<file path="config.mk">
export PLATFORM = asap7
export DESIGN_NAME = demux1t2_32_stream
export DESIGN_NICKNAME = d
export VERILOG_FILES = /design/src/rtl/demux_pkg.sv /design/src/rtl/demux1t2_32_stream_fifo2.sv /design/src/rtl/demux1t2_32_stream.sv
export SDC_FILE = /design/constraint.sdc
export NUM_CORES = 1
export LEC_CHECK = 0
export BUFFER_PORTS_ARGS = -buffer_cell BUFx2_ASAP7_75t_R
export CORE_UTILIZATION = 30
export CORNER = BC
export CTS_BUF_LIST = BUFx4_ASAP7_75t_R BUFx8_ASAP7_75t_R
export CTS_CLUSTER_DIAMETER = 5
export DETAILED_ROUTE_END_ITERATION = 7
export PLACE_DENSITY = 0.53
export SYNTH_ARGS = -nofsm -noshare
export SYNTH_HDL_FRONTEND = slang
export SYNTH_SLANG_ARGS = --single-unit
</file>
<file path="constraint.sdc">
# times in ps, capacitances in fF
create_clock -name clk -period 184 [get_ports clk]
set_input_delay 27.6 -clock clk [delete_from_list [all_inputs] [get_ports clk]]
set_output_delay 27.6 -clock clk [all_outputs]
set_load 5 [all_outputs]
</file>
<file path="src/rtl/demux_pkg.sv">
// Shared constants and types for the 1-to-2 stream demultiplexer.
package demux_pkg;

    localparam int DW_DEF     = 32;
    localparam int CNT_W_DEF  = 16;
    localparam int FIFO_DEPTH = 2;

    // Occupancy of a 2-entry channel buffer.
    typedef enum logic [1:0] {
        OCC_EMPTY = 2'd0,
        OCC_ONE   = 2'd1,
        OCC_FULL  = 2'(FIFO_DEPTH)
    } occ_t;

endpackage

</file>
<file path="src/rtl/demux1t2_32_stream_fifo2.sv">
// Two-entry FIFO. The head entry is always held in head_r, so the output
// data comes straight from a register. A second register holds the younger
// entry when the FIFO is full.
module fifo2_32
    import demux_pkg::*;
#(
    parameter int DW = DW_DEF
) (
    input  logic          clk,
    input  logic          rst_n,
    input  logic          push,
    input  logic          pop,
    input  logic [DW-1:0] din,
    output logic [DW-1:0] head,
    output logic          full,
    output logic          empty
);

    occ_t          occ_r;
    logic [DW-1:0] head_r;
    logic [DW-1:0] tail_r;
    logic          pop_s;
    logic          push_s;

    // A pop needs an entry. A push needs a free slot, or a slot freed by a
    // pop at the same edge.
    assign pop_s  = pop & (occ_r != OCC_EMPTY);
    assign push_s = push & ((occ_r != OCC_FULL) | pop_s);

    // Update occupancy and the head/tail entry registers.
    always_ff @(posedge clk or negedge rst_n) begin
        if (!rst_n) begin
            occ_r  <= OCC_EMPTY;
            head_r <= {DW{1'b0}};
            tail_r <= {DW{1'b0}};
        end else begin
            case (occ_r)
                OCC_EMPTY: begin
                    if (push_s) begin
                        head_r <= din;
                        occ_r  <= OCC_ONE;
                    end
                end
                OCC_ONE: begin
                    case ({push_s, pop_s})
                        2'b11: head_r <= din;
                        2'b10: begin
                            tail_r <= din;
                            occ_r  <= OCC_FULL;
                        end
                        2'b01: occ_r <= OCC_EMPTY;
                        default: ;
                    endcase
                end
                OCC_FULL: begin
                    case ({push_s, pop_s})
                        2'b11: begin
                            head_r <= tail_r;
                            tail_r <= din;
                        end
                        2'b01: begin
                            head_r <= tail_r;
                            occ_r  <= OCC_ONE;
                        end
                        default: ;
                    endcase
                end
                default: occ_r <= OCC_EMPTY;
            endcase
        end
    end

    assign head  = head_r;
    assign full  = (occ_r == OCC_FULL);
    assign empty = (occ_r == OCC_EMPTY);

endmodule

</file>
<file path="src/rtl/demux1t2_32_stream.sv">
// 1-to-2 stream demultiplexer. Each input word is routed by ctrl into one
// of two independent 2-entry FIFOs. Each channel has a transfer counter.
// in_ready depends only on registered occupancy, so downstream ready never
// reaches the input handshake combinationally.
module demux1t2_32_stream
    import demux_pkg::*;
#(
    parameter int DW    = DW_DEF,
    parameter int CNT_W = CNT_W_DEF
) (
    input  logic             clk,
    input  logic             rst_n,
    input  logic [DW-1:0]    a,
    input  logic             ctrl,
    input  logic             in_valid,
    output logic             in_ready,
    output logic [DW-1:0]    c0,
    output logic [DW-1:0]    c1,
    output logic             c0_valid,
    output logic             c1_valid,
    input  logic             c0_ready,
    input  logic             c1_ready,
    output logic [CNT_W-1:0] cnt0,
    output logic [CNT_W-1:0] cnt1
);

    logic             full0_s;
    logic             full1_s;
    logic             empty0_s;
    logic             empty1_s;
    logic             accept_s;
    logic             push0_s;
    logic             push1_s;
    logic             pop0_s;
    logic             pop1_s;
    logic [CNT_W-1:0] cnt0_r;
    logic [CNT_W-1:0] cnt1_r;

    // A full target blocks the input, even if that FIFO pops at this edge.
    assign in_ready = ctrl ? ~full1_s : ~full0_s;
    assign accept_s = in_valid & in_ready;
    assign push0_s  = accept_s & ~ctrl;
    assign push1_s  = accept_s & ctrl;

    assign c0_valid = ~empty0_s;
    assign c1_valid = ~empty1_s;
    assign pop0_s   = c0_valid & c0_ready;
    assign pop1_s   = c1_valid & c1_ready;

    fifo2_32 #(.DW(DW)) u_fifo0 (
        .clk   (clk),
        .rst_n (rst_n),
        .push  (push0_s),
        .pop   (pop0_s),
        .din   (a),
        .head  (c0),
        .full  (full0_s),
        .empty (empty0_s)
    );

    fifo2_32 #(.DW(DW)) u_fifo1 (
        .clk   (clk),
        .rst_n (rst_n),
        .push  (push1_s),
        .pop   (pop1_s),
        .din   (a),
        .head  (c1),
        .full  (full1_s),
        .empty (empty1_s)
    );

    // Count completed output transfers per channel; the counters wrap naturally.
    always_ff @(posedge clk or negedge rst_n) begin
        if (!rst_n) begin
            cnt0_r <= {CNT_W{1'b0}};
            cnt1_r <= {CNT_W{1'b0}};
        end else begin
            if (pop0_s) begin
                cnt0_r <= cnt0_r + CNT_W'(1'b1);
            end
            if (pop1_s) begin
                cnt1_r <= cnt1_r + CNT_W'(1'b1);
            end
        end
    end

    assign cnt0 = cnt0_r;
    assign cnt1 = cnt1_r;

endmodule

</file>
==> Yosys cells after proc, flatten, opt, wreduce, memory -nomap -nowiden <==
Cells that the tools add are included.
{ "word_totals": {"ff_bits": 164, "latch_bits": 0, "ram_bits": 0, "rom_bits": 0, "in_bits": 38, "out_inout_bits": 99, "mem_count": 0} }
{ "op_classes": {"n_addsub": 2, "mul": 0, "div_mod_pow": 0, "order_cmp": 0, "n_eq_ne": 26, "n_shift": 0, "muxes": 21, "n_bitwise": 16, "n_reduce_logical": 16} }
{ "ops": {"columns": ["cell", "n"], "rows": [
  ["2-to-1 mux 32 bit", 8],
  ["one-hot mux 32 bit (3 select lines)", 2],
  ["one-hot mux 32 bit (2 select lines)", 2],
  ["adder 16 x 1 -> 16 bit, second input constant", 2],
  ["inequality test 2 x 1 -> 1 bit, second input constant", 10],
  ["equality test 2 bit, second input constant", 6],
  ["one-hot mux 2 bit (3 select lines)", 2],
  ["AND reduction 3 bit", 4],
  ["AND 1 bit", 9],
  ["equality test 2 x 1 -> 1 bit, second input constant", 4],
  ["2-to-1 mux 2 bit", 4],
  ["inequality test 2 bit, second input constant", 4],
  ["one-hot mux 2 bit (2 select lines)", 2],
  ["AND reduction 4 bit", 2],
  ["nonzero test 2 bit", 4],
  ["inequality test 3 x 1 -> 1 bit, second input constant", 2],
  ["nonzero test 3 bit", 2],
  ["NOT 1 bit", 5],
  ["logical NOT 2 bit", 2],
  ["OR reduction 2 bit", 2],
  ["bitwise OR 1 bit", 2],
  ["2-to-1 mux 1 bit", 1]
]} }

==> Longest topological paths before layout <==
Gate-level depths: netlist of run 1.
{ "depth": {"depth_word": 10, "ltp_mapped": 7} }

==> By module <==
Synthesis of run 1 repeated with hierarchy kept, for this count alone.
{ "unflattened": {"hier_cells": 919, "hier_area_um2": 135.492} }
{ "by_module_without_submodules": {"columns": ["mod", "instances", "cells_each", "area_per_inst_um2", "seq_area_each_um2"], "rows": [
  ["fifo2_32", 2, 381, 55.739, 25.019],
  ["demux1t2_32_stream", 1, 157, 24.013, 12.131]
]} }

==> Worst setup path before layout of run 1 <==
Ideal clock, no wire load.
{ "synth_path": {"path_type": "register to register", "startpoint": "reg u_fifo0.occ_r[0]", "endpoint": "reg cnt0_r[12], in the netlist cnt0[12]", "setup_ps": 14.7, "t_arrival_ps": 176.6, "required_time_ps": 169.3, "setup_slack_ps": -7.3, "stages_incl_launch_ff": 6, "synth_period_minus_slack_ps": 191.3, "path_cell_list": "DFFASRHQNx1 -> AND2x2 -> OR4x1 -> BUFx6f -> OR4x1 -> XNOR2x2"} }
{ "synth_via": {"elab_chain_cells": 3} }
{ "synth_lines": {"columns": ["item", "line", "text"], "rows": [
  ["start: declaration", "demux1t2_32_stream_fifo2.sv:19", "occ_t occ_r;"],
  ["start signal: assignment", "demux1t2_32_stream_fifo2.sv:33", "occ_r <= OCC_EMPTY;"],
  ["start signal: assignment", "demux1t2_32_stream_fifo2.sv:41", "occ_r <= OCC_ONE;"],
  ["start signal: assignment", "demux1t2_32_stream_fifo2.sv:49", "occ_r <= OCC_FULL;"],
  ["logical NOT 2 bit", "demux1t2_32_stream_fifo2.sv:75", "assign empty = (occ_r == OCC_EMPTY);"],
  ["NOT 1 bit", "demux1t2_32_stream.sv:45", "assign c0_valid = ~empty0_s;"],
  ["AND 1 bit", "demux1t2_32_stream.sv:47", "assign pop0_s = c0_valid & c0_ready;"],
  ["end signal: assignment", "demux1t2_32_stream.sv:75", "cnt0_r <= {CNT_W{1'b0}};"],
  ["end signal: assignment", "demux1t2_32_stream.sv:79", "cnt0_r <= cnt0_r + CNT_W'(1'b1);"],
  ["end: declaration", "demux1t2_32_stream.sv:36", "logic [CNT_W-1:0] cnt0_r;"]
]} }
Every way passes these cells.
A chain may end at the register's enable or synchronous reset.

==> Final worst setup path of run 1 <==
{ "layout_path": {"startpoint": "reg u_fifo1.occ_r[0]", "endpoint": "reg u_fifo1.head_r[6], in the netlist u_fifo1.head[6]"} }
{ "layout_via": {"elab_chain_cells": 10, "elab_cells_between_ends": 23, "classes_between": "8 x eq/ne; 2 x mux; 8 x bitwise; 5 x reduce/logical"} }
{ "layout_lines": {"columns": ["item", "line", "text"], "rows": [
  ["start: declaration", "demux1t2_32_stream_fifo2.sv:19", null],
  ["start signal: assignment", "demux1t2_32_stream_fifo2.sv:33", null],
  ["start signal: assignment", "demux1t2_32_stream_fifo2.sv:41", null],
  ["start signal: assignment", "demux1t2_32_stream_fifo2.sv:49", null],
  ["equality test 2 bit / logical NOT 2 bit (equally long branches)", "demux1t2_32_stream_fifo2.sv:37, demux1t2_32_stream_fifo2.sv:74, demux1t2_32_stream_fifo2.sv:75", null],
  ["NOT 1 bit, on equally long branches", "demux1t2_32_stream.sv:40, demux1t2_32_stream.sv:46", null],
  ["2-to-1 mux 1 bit / AND 1 bit (equally long branches)", "demux1t2_32_stream.sv:40, demux1t2_32_stream.sv:48", null],
  ["AND 1 bit, on equally long branches", "demux1t2_32_stream.sv:41, demux1t2_32_stream_fifo2.sv:27", null],
  ["AND 1 bit / bitwise OR 1 bit (equally long branches)", "demux1t2_32_stream.sv:43, demux1t2_32_stream_fifo2.sv:28", null],
  ["AND 1 bit", "demux1t2_32_stream_fifo2.sv:28", "assign push_s = push & ((occ_r != OCC_FULL) | pop_s);"],
  ["equality test 2 x 1 -> 1 bit / equality test 2 bit (equally long branches)", "demux1t2_32_stream_fifo2.sv:56, demux1t2_32_stream_fifo2.sv:45", null],
  ["OR reduction 2 bit (no line)", null, null],
  ["inequality test 2 bit (no line)", null, null],
  ["AND reduction 4 bit (no line)", null, null],
  ["end signal: assignment", "demux1t2_32_stream_fifo2.sv:46", "2'b11: head_r <= din;"],
  ["end signal: assignment", "demux1t2_32_stream_fifo2.sv:58", "head_r <= tail_r;"],
  ["end signal: assignment", "demux1t2_32_stream_fifo2.sv:62", "head_r <= tail_r;"],
  ["end: declaration", "demux1t2_32_stream_fifo2.sv:20", "logic [DW-1:0] head_r;"]
]} }
Parallel ways exist; a longest one is shown, timed or not.

==> results.json, run 1 <==
{
  "outcome": "finished with violations",
  "violations": "negative setup slack",
  "grt_pass1_wl_microns": 4855,
  "r2r_end": "u_fifo1.head[6]$_DFFE_PN0P_",
  "crit_fanout": 6,
  "ys_seq_elements": 164,
  "placed_cell_area_sq_um": 146.4,
  "syn_inst": 853,
  "r2r-start": "u_fifo1.occ_r[0]$_DFFE_PN0P_",
  "drcViolationCount": 0,
  "drv_slew": 0,
  "crit_family": "buffers and inverters",
  "clkPwrFrac_pct": 18.0,
  "path_common_cell": "BUFx6f",
  "cts-htree-levels": 4,
  "setup_viol": 140,
  "nFillCells": 2144,
  "vdd_drop_max_mv": 6.988,
  "routed_wl_microns": 3364,
  "cp_slowest_cell": "DFFASRHQNx1",
  "layout.nets": 1343,
  "fin_area_sq_um": 166.4,
  "io-pin-count": 137,
  "p_int_mw": 3.464,
  "avgSynthCellArea_sq_um": 0.1429,
  "power_density_nw_per_um2": 33380,
  "required_ps": 230,
  "clkSinkCount": 164,
  "gp_congestion": 0.5509,
  "slowest_delay_ps": 48,
  "dieArea_sq_um": 490.9,
  "hold_violations": 0,
  "syn_to_final_growth_pct": 36.54,
  "drive_gt1_share_pct": 38.72,
  "synth_cell_type_count": 26,
  "grt_max_degree": 52,
  "sw_frac_of_total_pct": 37.65,
  "rrSetupSlack_ps": -20,
  "dr_wl_m3_microns": 1639,
  "cp_cell_sequence": "BUFx6f -> BUFx3 -> BUFx6f -> NOR2x2 -> NOR3x2 -> BUFx6f -> BUFx6f -> OR3x1 -> OAI21x1",
  "crit_type": "reg2reg",
  "leakagePower_nw": 88.63,
  "postRouteAntennaNets": 0,
  "cts_buffers": 17,
  "first_global_vias": 8825,
  "worst_pin_slew_ps": 86.70,
  "worstRegToRegCells": 9,
  "maxClockFrequency_ghz": 4.892,
  "final_util_pct": 41.47,
  "final.period_utilization_pct": 111.1,
  "num_vias": 9754,
  "rsz0062_at_grt": "true",
  "viasPerCell": 6.658,
  "power_switching_mw": 2.092,
  "insertion_delay_ps": 63,
  "port_buffers": 136,
  "seq_area_frac_synth_pct": 51.00,
  "hold_end": "u_fifo0.tail_r[28]$_DFFE_PN0P_",
  "synth_area_sq_um": 121.9,
  "wl_per_cell_microns": 2.296,
  "hold_class": "in2reg",
  "pwr-share-seq_pct": 39.5,
  "slew_headroom_pct": 72.91,
  "drt_pass1_iterations": 3,
  "setup_ws_ps": -20.40,
  "crit_buf_inv": 5,
  "overflow": 0,
  "whs_path_depth": 4,
  "start_util_pct": 30.37,
  "combPwrFrac_pct": 42.6,
  "die_h_microns": 22.16,
  "ys_warn_count": 1,
  "drt-m2-wl_microns": 1367,
  "fin_worst_skew_ps": 4.922,
  "cap_violations": 0,
  "m4_length_microns": 261,
  "ctsRootBufferMaster": "BUFx4",
  "hp-start": "a[28]",
  "gr-usage-all-layers_pct": 8.014,
  "antenna_cells": 0,
  "cp-end-kind": "flip-flop",
  "arrival_ps": 250,
  "cp-start-kind": "flip-flop",
  "hpwl_microns": 2164,
  "coreArea_sq_um": 401.4,
  "detailedRoute.firstIterationViolations": 217,
  "path_clk_slew_ps": 15,
  "die_w_microns": 22.16,
  "rows": 74,
  "cts.path.max_buffers": 2,
  "min_period_ps": 204.4,
  "cts_tree": "done"
}
-- area by class of cell --
| cell class | instances | area [sq um] | share of cell area [%] |
|---|---|---|---|
| clock buffer | 18 | 3.076 | 1.848 |
| sequential | 164 | 62.17 | 37.35 |
| timing repair buffer | 329 | 31.16 | 18.72 |
| multi-input combinational | 491 | 51.26 | 30.80 |
| tap | 148 | 4.316 | 2.593 |
| clock inverter | 13 | 1.021 | 0.6132 |
| tie | 164 | 7.173 | 4.310 |
| inverter | 138 | 6.255 | 3.758 |
-- synthesized netlist by cell type --
| master | number | area (sq um) |
|---|---|---|
| OA211x2 | 1 | 0.1166 |
| BUFx2 | 40 | 2.916 |
| OR5x1 | 2 | 0.2333 |
| OR4x1 | 46 | 4.695 |
| AND3x1 | 9 | 0.7873 |
| OR3x1 | 108 | 9.448 |
| AND2x2 | 13 | 1.137 |
| XNOR2x1 | 5 | 0.8748 |
| NOR2x1 | 68 | 5.949 |
| NAND2x1 | 3 | 0.2624 |
| BUFx4f | 1 | 0.1166 |
| AOI21x1 | 1 | 0.1166 |
| TIEHIx1 | 1 | 0.04374 |
| AO21x1 | 72 | 6.299 |
| DFFASRHQNx1 | 164 | 62.17 |
| OAI21x1 | 69 | 8.048 |
| OA21x2 | 66 | 6.736 |
| BUFx6f | 3 | 0.4374 |
| BUFx3 | 16 | 1.400 |
| AND2x4 | 1 | 0.1458 |
| NOR3x1 | 3 | 0.4811 |
| AO22x1 | 2 | 0.2624 |
| XNOR2x2 | 18 | 2.887 |
| INVx1 | 138 | 6.036 |
| OR2x2 | 1 | 0.08748 |
| AND4x1 | 2 | 0.2041 |
-- power groups by stage --
stage                     clock [mW]  combinational (mW)  sequential, mW
after global routing            1.06                2.47            2.22
after global placement             0                2.09            2.19
after CTS                       1.02                2.23            2.16
after detailed placement           0                2.10            2.19
final                          0.997                2.36            2.19
after floorplan                    0                1.54            2.16
-- worst register-to-register path, stage delays in order (launching register included) --
cell,delay (ps)
DFFASRHQNx1,48
BUFx6f,17
BUFx3,12
BUFx6f,13
NOR2x2,15
NOR3x2,17
BUFx6f,20
BUFx6f,17
OR3x1,24
OAI21x1,6
-- worst max path at each step --
stage                                            start                           to  slack [ps]  depth (start not counted)
after floorplan           u_fifo0.occ_r[0]$_DFFE_PN0P_         cnt0[12]$_DFFE_PN0P_          -5                          5
after global placement    u_fifo0.occ_r[1]$_DFFE_PN0P_  u_fifo0.head[7]$_DFFE_PN0P_          -8                          5
after detailed placement  u_fifo0.occ_r[1]$_DFFE_PN0P_  u_fifo0.head[6]$_DFFE_PN0P_         -10                          5
after CTS                 u_fifo1.occ_r[1]$_DFFE_PN0P_                     in_ready         -23                          4
after global routing      u_fifo1.occ_r[0]$_DFFE_PN0P_                     in_ready         -26                          4
final                     u_fifo1.occ_r[0]$_DFFE_PN0P_  u_fifo1.head[6]$_DFFE_PN0P_         -20                          9
-- flip-flops by register name (all words and copies together), names as in the netlist --
register and flops:
u_fifo0.head 32, u_fifo0.tail_r 32, u_fifo1.head 32, u_fifo1.tail_r 32, cnt0 16, cnt1 16
u_fifo0.occ_r 2, u_fifo1.occ_r 2
-- layer usage --
layer | global-route usage (%) | vias to the layer above | share of wire, %
M1 | - | 3538 | -
M2 | 19.20 | 5592 | 41
M3 | 15.80 | 525 | 49
M4 | 2.115 | 99 | 7.8
M5 | 2.207 | 0 | 2.8
M6 | 0 | 0 | 0
M7 | 0 | - | 0
-- what timing repair did --
action                                 CTS  global route
hold buffers                            70             5
cloned                                   5            15
setup endpoints to repair               46           133
endpoints found under the hold margin  152             7
pin swaps                               18            67
gates resized for setup                 56            99
setup buffers                           11            20
-- cell usage in the layout (no fill, tap or decap), types with 12 or more instances in the layout --
| master | count |
|---|---|
| INVx2 | 12 |
| NOR2x1 | 38 |
| TIEHIx1 | 164 |
| BUFx12f | 13 |
| BUFx3 | 70 |
| DFFASRHQNx1 | 164 |
| NOR2x2 | 30 |
| BUFx6f | 42 |
| OA21x2 | 66 |
| INVx1 | 127 |
| OAI21x1 | 69 |
| AO21x1 | 72 |
| OR3x1 | 108 |
| OR4x1 | 46 |
| BUFx2 | 197 |
| BUFx8 | 17 |
| XNOR2x2 | 18 |
-- through the flow --
| stage | power [mW] | TNS, ps | hold slack, ps | setup WS [ps] | instances |
|---|---|---|---|---|---|
| 3_3_place_gp | 4.286 | -120.7 | 35.56 | -7.803 | 1310 |
| 5_1_grt | 5.744 | -1719 | 0.07089 | -25.85 | 1465 |
| 3_5_place_dp | 4.293 | -208.7 | 35.65 | -10.49 | 1310 |
| 4_1_cts | 5.408 | -429.1 | 0.2561 | -22.70 | 1426 |
| 2_1_floorplan | 3.700 | -59.12 | 10.70 | -5.210 | 1016 |
| 6_report | 5.555 | -1234 | 4.272 | -20.40 | 1465 |
-- cells by family (layout without fill, tap and decap cells) --
group / after synthesis / after routing / synth area share [%]
simple gates: 256 / 257 / 19.22
other cells: 1 / 164 / 0.03589
flops: 164 / 164 / 51.00
compound gates: 211 / 211 / 17.70
buf+inv: 198 / 498 / 8.947
xor+xnor: 23 / 23 / 3.086
No activity file was read; power rests on OpenSTA's default activity.
==> run 2, diff against run 1 <==
--- a/config.mk
+++ b/config.mk
@@ -5,6 +5,7 @@
 export SDC_FILE = /design/constraint.sdc
 export NUM_CORES = 1
 export LEC_CHECK = 0
+export ABC_AREA = 1
 export BUFFER_PORTS_ARGS = -buffer_cell BUFx2_ASAP7_75t_R
 export CORE_UTILIZATION = 30
 export CORNER = BC
==> results.json, run 2 <==
{
  "gp_congestion": 0.5270,
  "cp-end-kind": "flip-flop",
  "cap_violations": 0,
  "synth.top_cells.by_count": "DFFASRHQNx1, NOR2x1, INVx1, NAND2x1, AO21x1",
  "crit_fanout": 8,
  "synth_area_leader_cell": "DFFASRHQNx1",
  "final_common_cell": "BUFx2",
  "m4_length_microns": 187,
  "insertion_delay_ps": 60,
  "leakagePower_nw": 98.56,
  "rsz0062_at_grt": "true",
  "routed_wl_microns": 2833,
  "dieArea_sq_um": 485.5,
  "die_w_microns": 22.04,
  "synth-xor-area-share_pct": 2.131,
  "num_vias": 8764,
  "cts-htree-levels": 4,
  "clkSinkCount": 164,
  "rrSetupSlack_ps": -22,
  "dr_wl_m3_microns": 1403,
  "violations": "negative setup slack",
  "detailedRoute.firstIterationViolations": 159,
  "yosys.area_share.simple_pct": 20.94,
  "rows": 73,
  "synthArstFlopShare_pct": 100.0,
  "start_util_pct": 30.58,
  "sw_frac_of_total_pct": 37.90,
  "required_ps": 229,
  "ys_warn_count": 1,
  "overflow": 0,
  "combPwrFrac_pct": 43.9,
  "avgSynthCellArea_sq_um": 0.1456,
  "first_global_vias": 8276,
  "synth_area_sq_um": 120.4,
  "setup_ws_ps": -21.67,
  "slew_headroom_pct": 74.10,
  "drive_gt1_share_pct": 44.29,
  "cp-start-kind": "flip-flop",
  "yosysTopAreaCellShare_pct": 51.62,
  "r2r_end": "u_fifo0.head[21]$_DFFE_PN0P_",
  "grt_max_degree": 30,
  "fin_worst_skew_ps": 4.223,
  "total_power_mw": 6.310,
  "antenna_cells": 0,
  "setup_viol": 134,
  "final_cell_mix": "BUFx2, DFFASRHQNx1, TIEHIx1",
  "final_util_pct": 43.04,
  "power_switching_mw": 2.392,
  "io-pin-count": 137,
  "coreArea_sq_um": 393.8,
  "worst_pin_slew_ps": 82.87,
  "ctsRootBufferMaster": "BUFx4",
  "layout.nets": 1339,
  "r2r-start": "u_fifo0.occ_r[1]$_DFFE_PN0P_",
  "synth_ff_type": "DFFASRHQNx1",
  "gr-usage-all-layers_pct": 7.080,
  "final.period_utilization_pct": 111.8,
  "drcViolationCount": 0,
  "synth_fa_ha_area_share_pct": 0.2179,
  "clkPwrFrac_pct": 15.8,
  "drt_pass1_iterations": 3,
  "hold_violations": 0,
  "synth_compound_area_share_pct": 17.62,
  "maxClockFrequency_ghz": 4.862,
  "synth_comb_area_leader": "simple AND/OR/NAND/NOR gates",
  "power_density_nw_per_um2": 37230,
  "viasPerCell": 6.003,
  "path_clk_slew_ps": 14,
  "arrival_ps": 251,
  "syn_inst": 827,
  "port_buffers": 136,
  "vdd_drop_max_mv": 7.616,
  "drt-m2-wl_microns": 1146,
  "syn_to_final_growth_pct": 40.73,
  "min_period_ps": 205.7,
  "ys_seq_elements": 164,
  "cts_buffers": 17,
  "cts.path.max_buffers": 2,
  "hold_ws_ps": 3.788,
  "synth_cell_type_count": 30,
  "hold_class": "in2async",
  "worstRegToRegCells": 8,
  "yosys-top-cells-area": "DFFASRHQNx1, NOR2x1, NAND2x1",
  "p_int_mw": 3.918,
  "drv_slew": 0,
  "pwr-share-seq_pct": 40.3,
  "postRouteAntennaNets": 0,
  "crit_type": "reg2reg",
  "wl_per_cell_microns": 1.940,
  "die_h_microns": 22.04,
  "dp_slack_ps": -1.940,
  "grt_pass1_wl_microns": 4324,
  "cts_tree": "done",
  "yosysMostFrequentCell": "DFFASRHQNx1",
  "seq_area_frac_synth_pct": 51.62,
  "outcome": "finished with violations",
  "hpwl_microns": 1839
}
run 2: cell type report:
type,instances,area (sq um)
Clock inverter,10,0.7144
Tie cell,164,7.173
Inverter,114,5.132
Fill cell,2046,224.3
Timing Repair Buffer,333,31.86
Multi-Input combinational cell,507,54.76
Clock buffer,22,3.412
Tap cell,146,4.257
Sequential cell,164,62.17
run 2: worst max-delay path by stage:
stage / endpoint / cells after the start / slack, ps / from
detailed placement: u_fifo0.tail_r[30]$_DFFE_PN0P_ / 5 / -2 / u_fifo0.occ_r[0]$_DFFE_PN0P_
floorplan: u_fifo1.head[14]$_DFFE_PN0P_ / 8 / -4 / u_fifo1.occ_r[1]$_DFFE_PN0P_
finish: u_fifo0.head[21]$_DFFE_PN0P_ / 8 / -22 / u_fifo0.occ_r[1]$_DFFE_PN0P_
global placement: u_fifo0.head[21]$_DFFE_PN0P_ / 8 / -0.5 / u_fifo0.occ_r[1]$_DFFE_PN0P_
global route: in_ready / 5 / -28 / u_fifo0.occ_r[1]$_DFFE_PN0P_
CTS: in_ready / 5 / -26 / u_fifo0.occ_r[1]$_DFFE_PN0P_
run 2: metal layers:
metal | share of wire [%] | GRT usage (%) | vias up
M1 | - | - | 3362
M2 | 40 | 16.34 | 4952
M3 | 50 | 14.07 | 348
M4 | 6.6 | 2.047 | 102
M5 | 3.4 | 2.227 | 0
M6 | 0 | 0 | 0
M7 | 0 | 0 | -
run 2: repair_timing:
item | CTS | global route
gates resized for setup | 121 | 64
pin swaps | 15 | 30
cloned | 15 | 5
setup endpoints to repair | 102 | 145
endpoints found under the hold margin | 149 | 0
setup buffers | 19 | 16
hold buffers | 69 | 0
run 2: kinds of logic (layout without fill, tap and decap cells):
kind of cell | count (synthesis) | in the layout
flops | 164 | 164
simple gates | 272 | 273
other cells | 1 | 164
xor+xnor | 16 | 16
fa+ha+maj | 2 | 2
buf+inv | 156 | 479
compound gates | 216 | 216
run 2: power groups by stage:
stage | combinational, mW | clock [mW] | sequential, mW
after detailed placement | 2.42 | 0 | 2.50
after floorplan | 1.82 | 0 | 2.47
after global routing | 2.90 | 1.05 | 2.58
after global placement | 2.40 | 0 | 2.50
after CTS | 2.69 | 1.02 | 2.51
final | 2.77 | 0.996 | 2.54
run 2: metrics by stage:
step	std cells	area (sq um)	setup TNS, ps
floorplan	990	128.0	-91.08
global placement	1306	145.8	-0.5650
detailed placement	1306	145.8	-41.14
CTS	1440	163.9	-575.3
global route	1460	169.5	-1747
finish	1460	169.5	-1158
run 2: critical path, cell delays in order (launching register included):
cell and delay (ps):
DFFASRHQNx1 49, INVx3 11, BUFx3 14, BUFx4f 13, MAJx2 22, NOR2x2 21, BUFx6f 26, NOR2x1 10
AO21x2 13
==> run 3, diff against run 2 <==
--- a/config.mk
+++ b/config.mk
@@ -5,8 +5,7 @@
 export SDC_FILE = /design/constraint.sdc
 export NUM_CORES = 1
 export LEC_CHECK = 0
-export ABC_AREA = 1
-export BUFFER_PORTS_ARGS = -buffer_cell BUFx2_ASAP7_75t_R
+export BUFFER_PORTS_ARGS = -buffer_cell BUFx4_ASAP7_75t_R
 export CORE_UTILIZATION = 30
 export CORNER = BC
 export CTS_BUF_LIST = BUFx4_ASAP7_75t_R BUFx8_ASAP7_75t_R
==> results.json, run 3 (synthesized netlist as in run 1, its figures left out) <==
{
  "antenna_cells": 0,
  "fin_cells": 1454,
  "violations": "negative setup slack",
  "combPwrFrac_pct": 44.1,
  "path_common_cell": "BUFx6f",
  "die_w_microns": 22.16,
  "crit_family": "flip-flops",
  "worst_pin_slew_ps": 125.8,
  "final_cell_mix": "DFFASRHQNx1, TIEHIx1, INVx1",
  "register_area_sq_um": 62.17,
  "maxClockFrequency_ghz": 4.916,
  "num_vias": 9587,
  "port_buffers": 136,
  "fin_worst_skew_ps": 4.893,
  "drcViolationCount": 0,
  "postRouteAntennaNets": 0,
  "clkSinkCount": 164,
  "outcome": "finished with violations",
  "hold_violations": 0,
  "sw_frac_of_total_pct": 36.05,
  "total_power_mw": 5.690,
  "insertion_delay_ps": 62,
  "hold_class": "in2async",
  "gr-usage-all-layers_pct": 7.973,
  "viasPerCell": 6.594,
  "power_density_nw_per_um2": 33920,
  "p_int_mw": 3.639,
  "layout.nets": 1332,
  "grt_pass1_wl_microns": 4826,
  "drv_slew": 0,
  "cts-htree-levels": 4,
  "dieArea_sq_um": 490.9,
  "leakagePower_nw": 89.80,
  "min_period_ps": 203.4,
  "rsz0062_at_grt": "true",
  "io-pin-count": 137,
  "detailedRoute.firstIterationViolations": 153,
  "overflow": 0,
  "hold_ws_ps": 5.353,
  "crit_type": "reg2out",
  "hpwl_microns": 2198,
  "first_global_vias": 8650,
  "multi_input_area_sq_um": 50.30,
  "drt_pass1_iterations": 4,
  "pwr-share-seq_pct": 38.2,
  "crit_buf_inv": 4,
  "final_util_pct": 41.80,
  "grt_max_degree": 34,
  "place_inst": 1309,
  "nFillCells": 2084,
  "final.period_utilization_pct": 110.6,
  "start_util_pct": 30.37,
  "cp_slowest_cell": "DFFASRHQNx1",
  "setup_ws_ps": -19.42,
  "die_h_microns": 22.16,
  "drive_gt1_share_pct": 36.91,
  "ctsRootBufferMaster": "BUFx4",
  "cts_buffers": 17,
  "routed_wl_microns": 3372,
  "required_ps": 156,
  "slowest_delay_ps": 50,
  "vdd_drop_max_mv": 7.149,
  "clkPwrFrac_pct": 17.7,
  "cp-end-kind": "output port",
  "arrival_ps": 176,
  "cap_violations": 0,
  "syn_to_final_growth_pct": 37.63,
  "gp_congestion": 0.5469,
  "wl_per_cell_microns": 2.319,
  "path_clk_slew_ps": 15,
  "crit_fanout": 3,
  "placed_cell_area_sq_um": 150.2,
  "setup_tns_ps": -718.7,
  "rows": 74,
  "fin_area_sq_um": 167.8,
  "dp_slack_ps": 2.516,
  "slew_headroom_pct": 60.70,
  "cts_tree": "done",
  "cts.path.max_buffers": 2,
  "coreArea_sq_um": 401.4,
  "setup_viol": 100,
  "cp-start-kind": "flip-flop",
  "cp_cell_sequence": "BUFx3 -> AND2x4 -> BUFx6f -> INVx4 -> BUFx6f",
  "power_switching_mw": 2.051
}
## run 3: cell count changes in the layout (fill, tap and decap cells not counted), moves of 17 or more
cell     before  now
NAND2x2      83    0
XNOR2x2       1   18
BUFx4         7  125
OAI21x1      33   69
AO21x1       96   72
BUFx2       202   67
NAND2x1      31    3
OR3x1         0  108
OR4x1         2   46
INVx1       107  127
BUFx6f       31   51
NOR2x1      116   54
## run 3: layout make-up
type / instances / area share, %
Tie cell: 164 / 4.276
Inverter: 138 / 3.729
Multi-Input combinational cell: 490 / 29.98
Tap cell: 148 / 2.573
Clock inverter: 11 / 0.4259
Clock buffer: 20 / 2.042
Timing Repair Buffer: 319 / 19.91
Sequential cell: 164 / 37.06
## run 3: power by group through the flow
stage	clock (mW)	combinational [mW]	sequential, mW
finish	1.01	2.51	2.17
global route	1.06	2.61	2.20
CTS	1.02	2.36	2.16
detailed placement	0	2.26	2.19
global placement	0	2.26	2.19
floorplan	0	1.54	2.16
## run 3: what timing repair did
action | 4_1_cts | 5_1_grt
pin swaps | 20 | 73
setup buffers | 12 | 24
endpoints found under the setup margin | 22 | 115
gates cloned | 1 | 12
hold buffers | 67 | 0
resized for setup | 30 | 85
hold endpoints to repair | 148 | 0
## run 3: metal layers
metal / global-route usage [%] / vias up / part of all wire, % / routed length [microns]
M5: 2.207 / 0 / 2.9 / 99
M2: 18.64 / 5403 / 39 / 1324
M4: 2.315 / 103 / 8.8 / 296
M1: - / 3514 / - / -
M7: 0 / - / 0 / 0
M6: 0 / 0 / 0 / 0
M3: 15.94 / 567 / 49 / 1651
## run 3: path summary, 6_finish.rpt
kind                                                   start                             end  slack, ps  depth (start not counted)
worst min register to register          cnt0[15]$_DFFE_PN0P_            cnt0[15]$_DFFE_PN0P_         42                          2
min in group clk                                    c0_ready             cnt0[0]$_DFFE_PN0P_          6                          3
worst max-delay path            u_fifo1.occ_r[1]$_DFFE_PN0P_                        c1_valid        -19                          5
worst min-delay path                                   rst_n  u_fifo1.tail_r[16]$_DFFE_PN0P_          5                          3
max in group asynchronous                              rst_n    u_fifo0.head[30]$_DFFE_PN0P_        123                          3
worst max register to register  u_fifo1.occ_r[1]$_DFFE_PN0P_  u_fifo1.tail_r[24]$_DFFE_PN0P_        -19                          9
## run 3: tightest hold or removal path, cell delays in order
cell and delay (ps):
BUFx2 10, BUFx4 24, BUFx6f 23
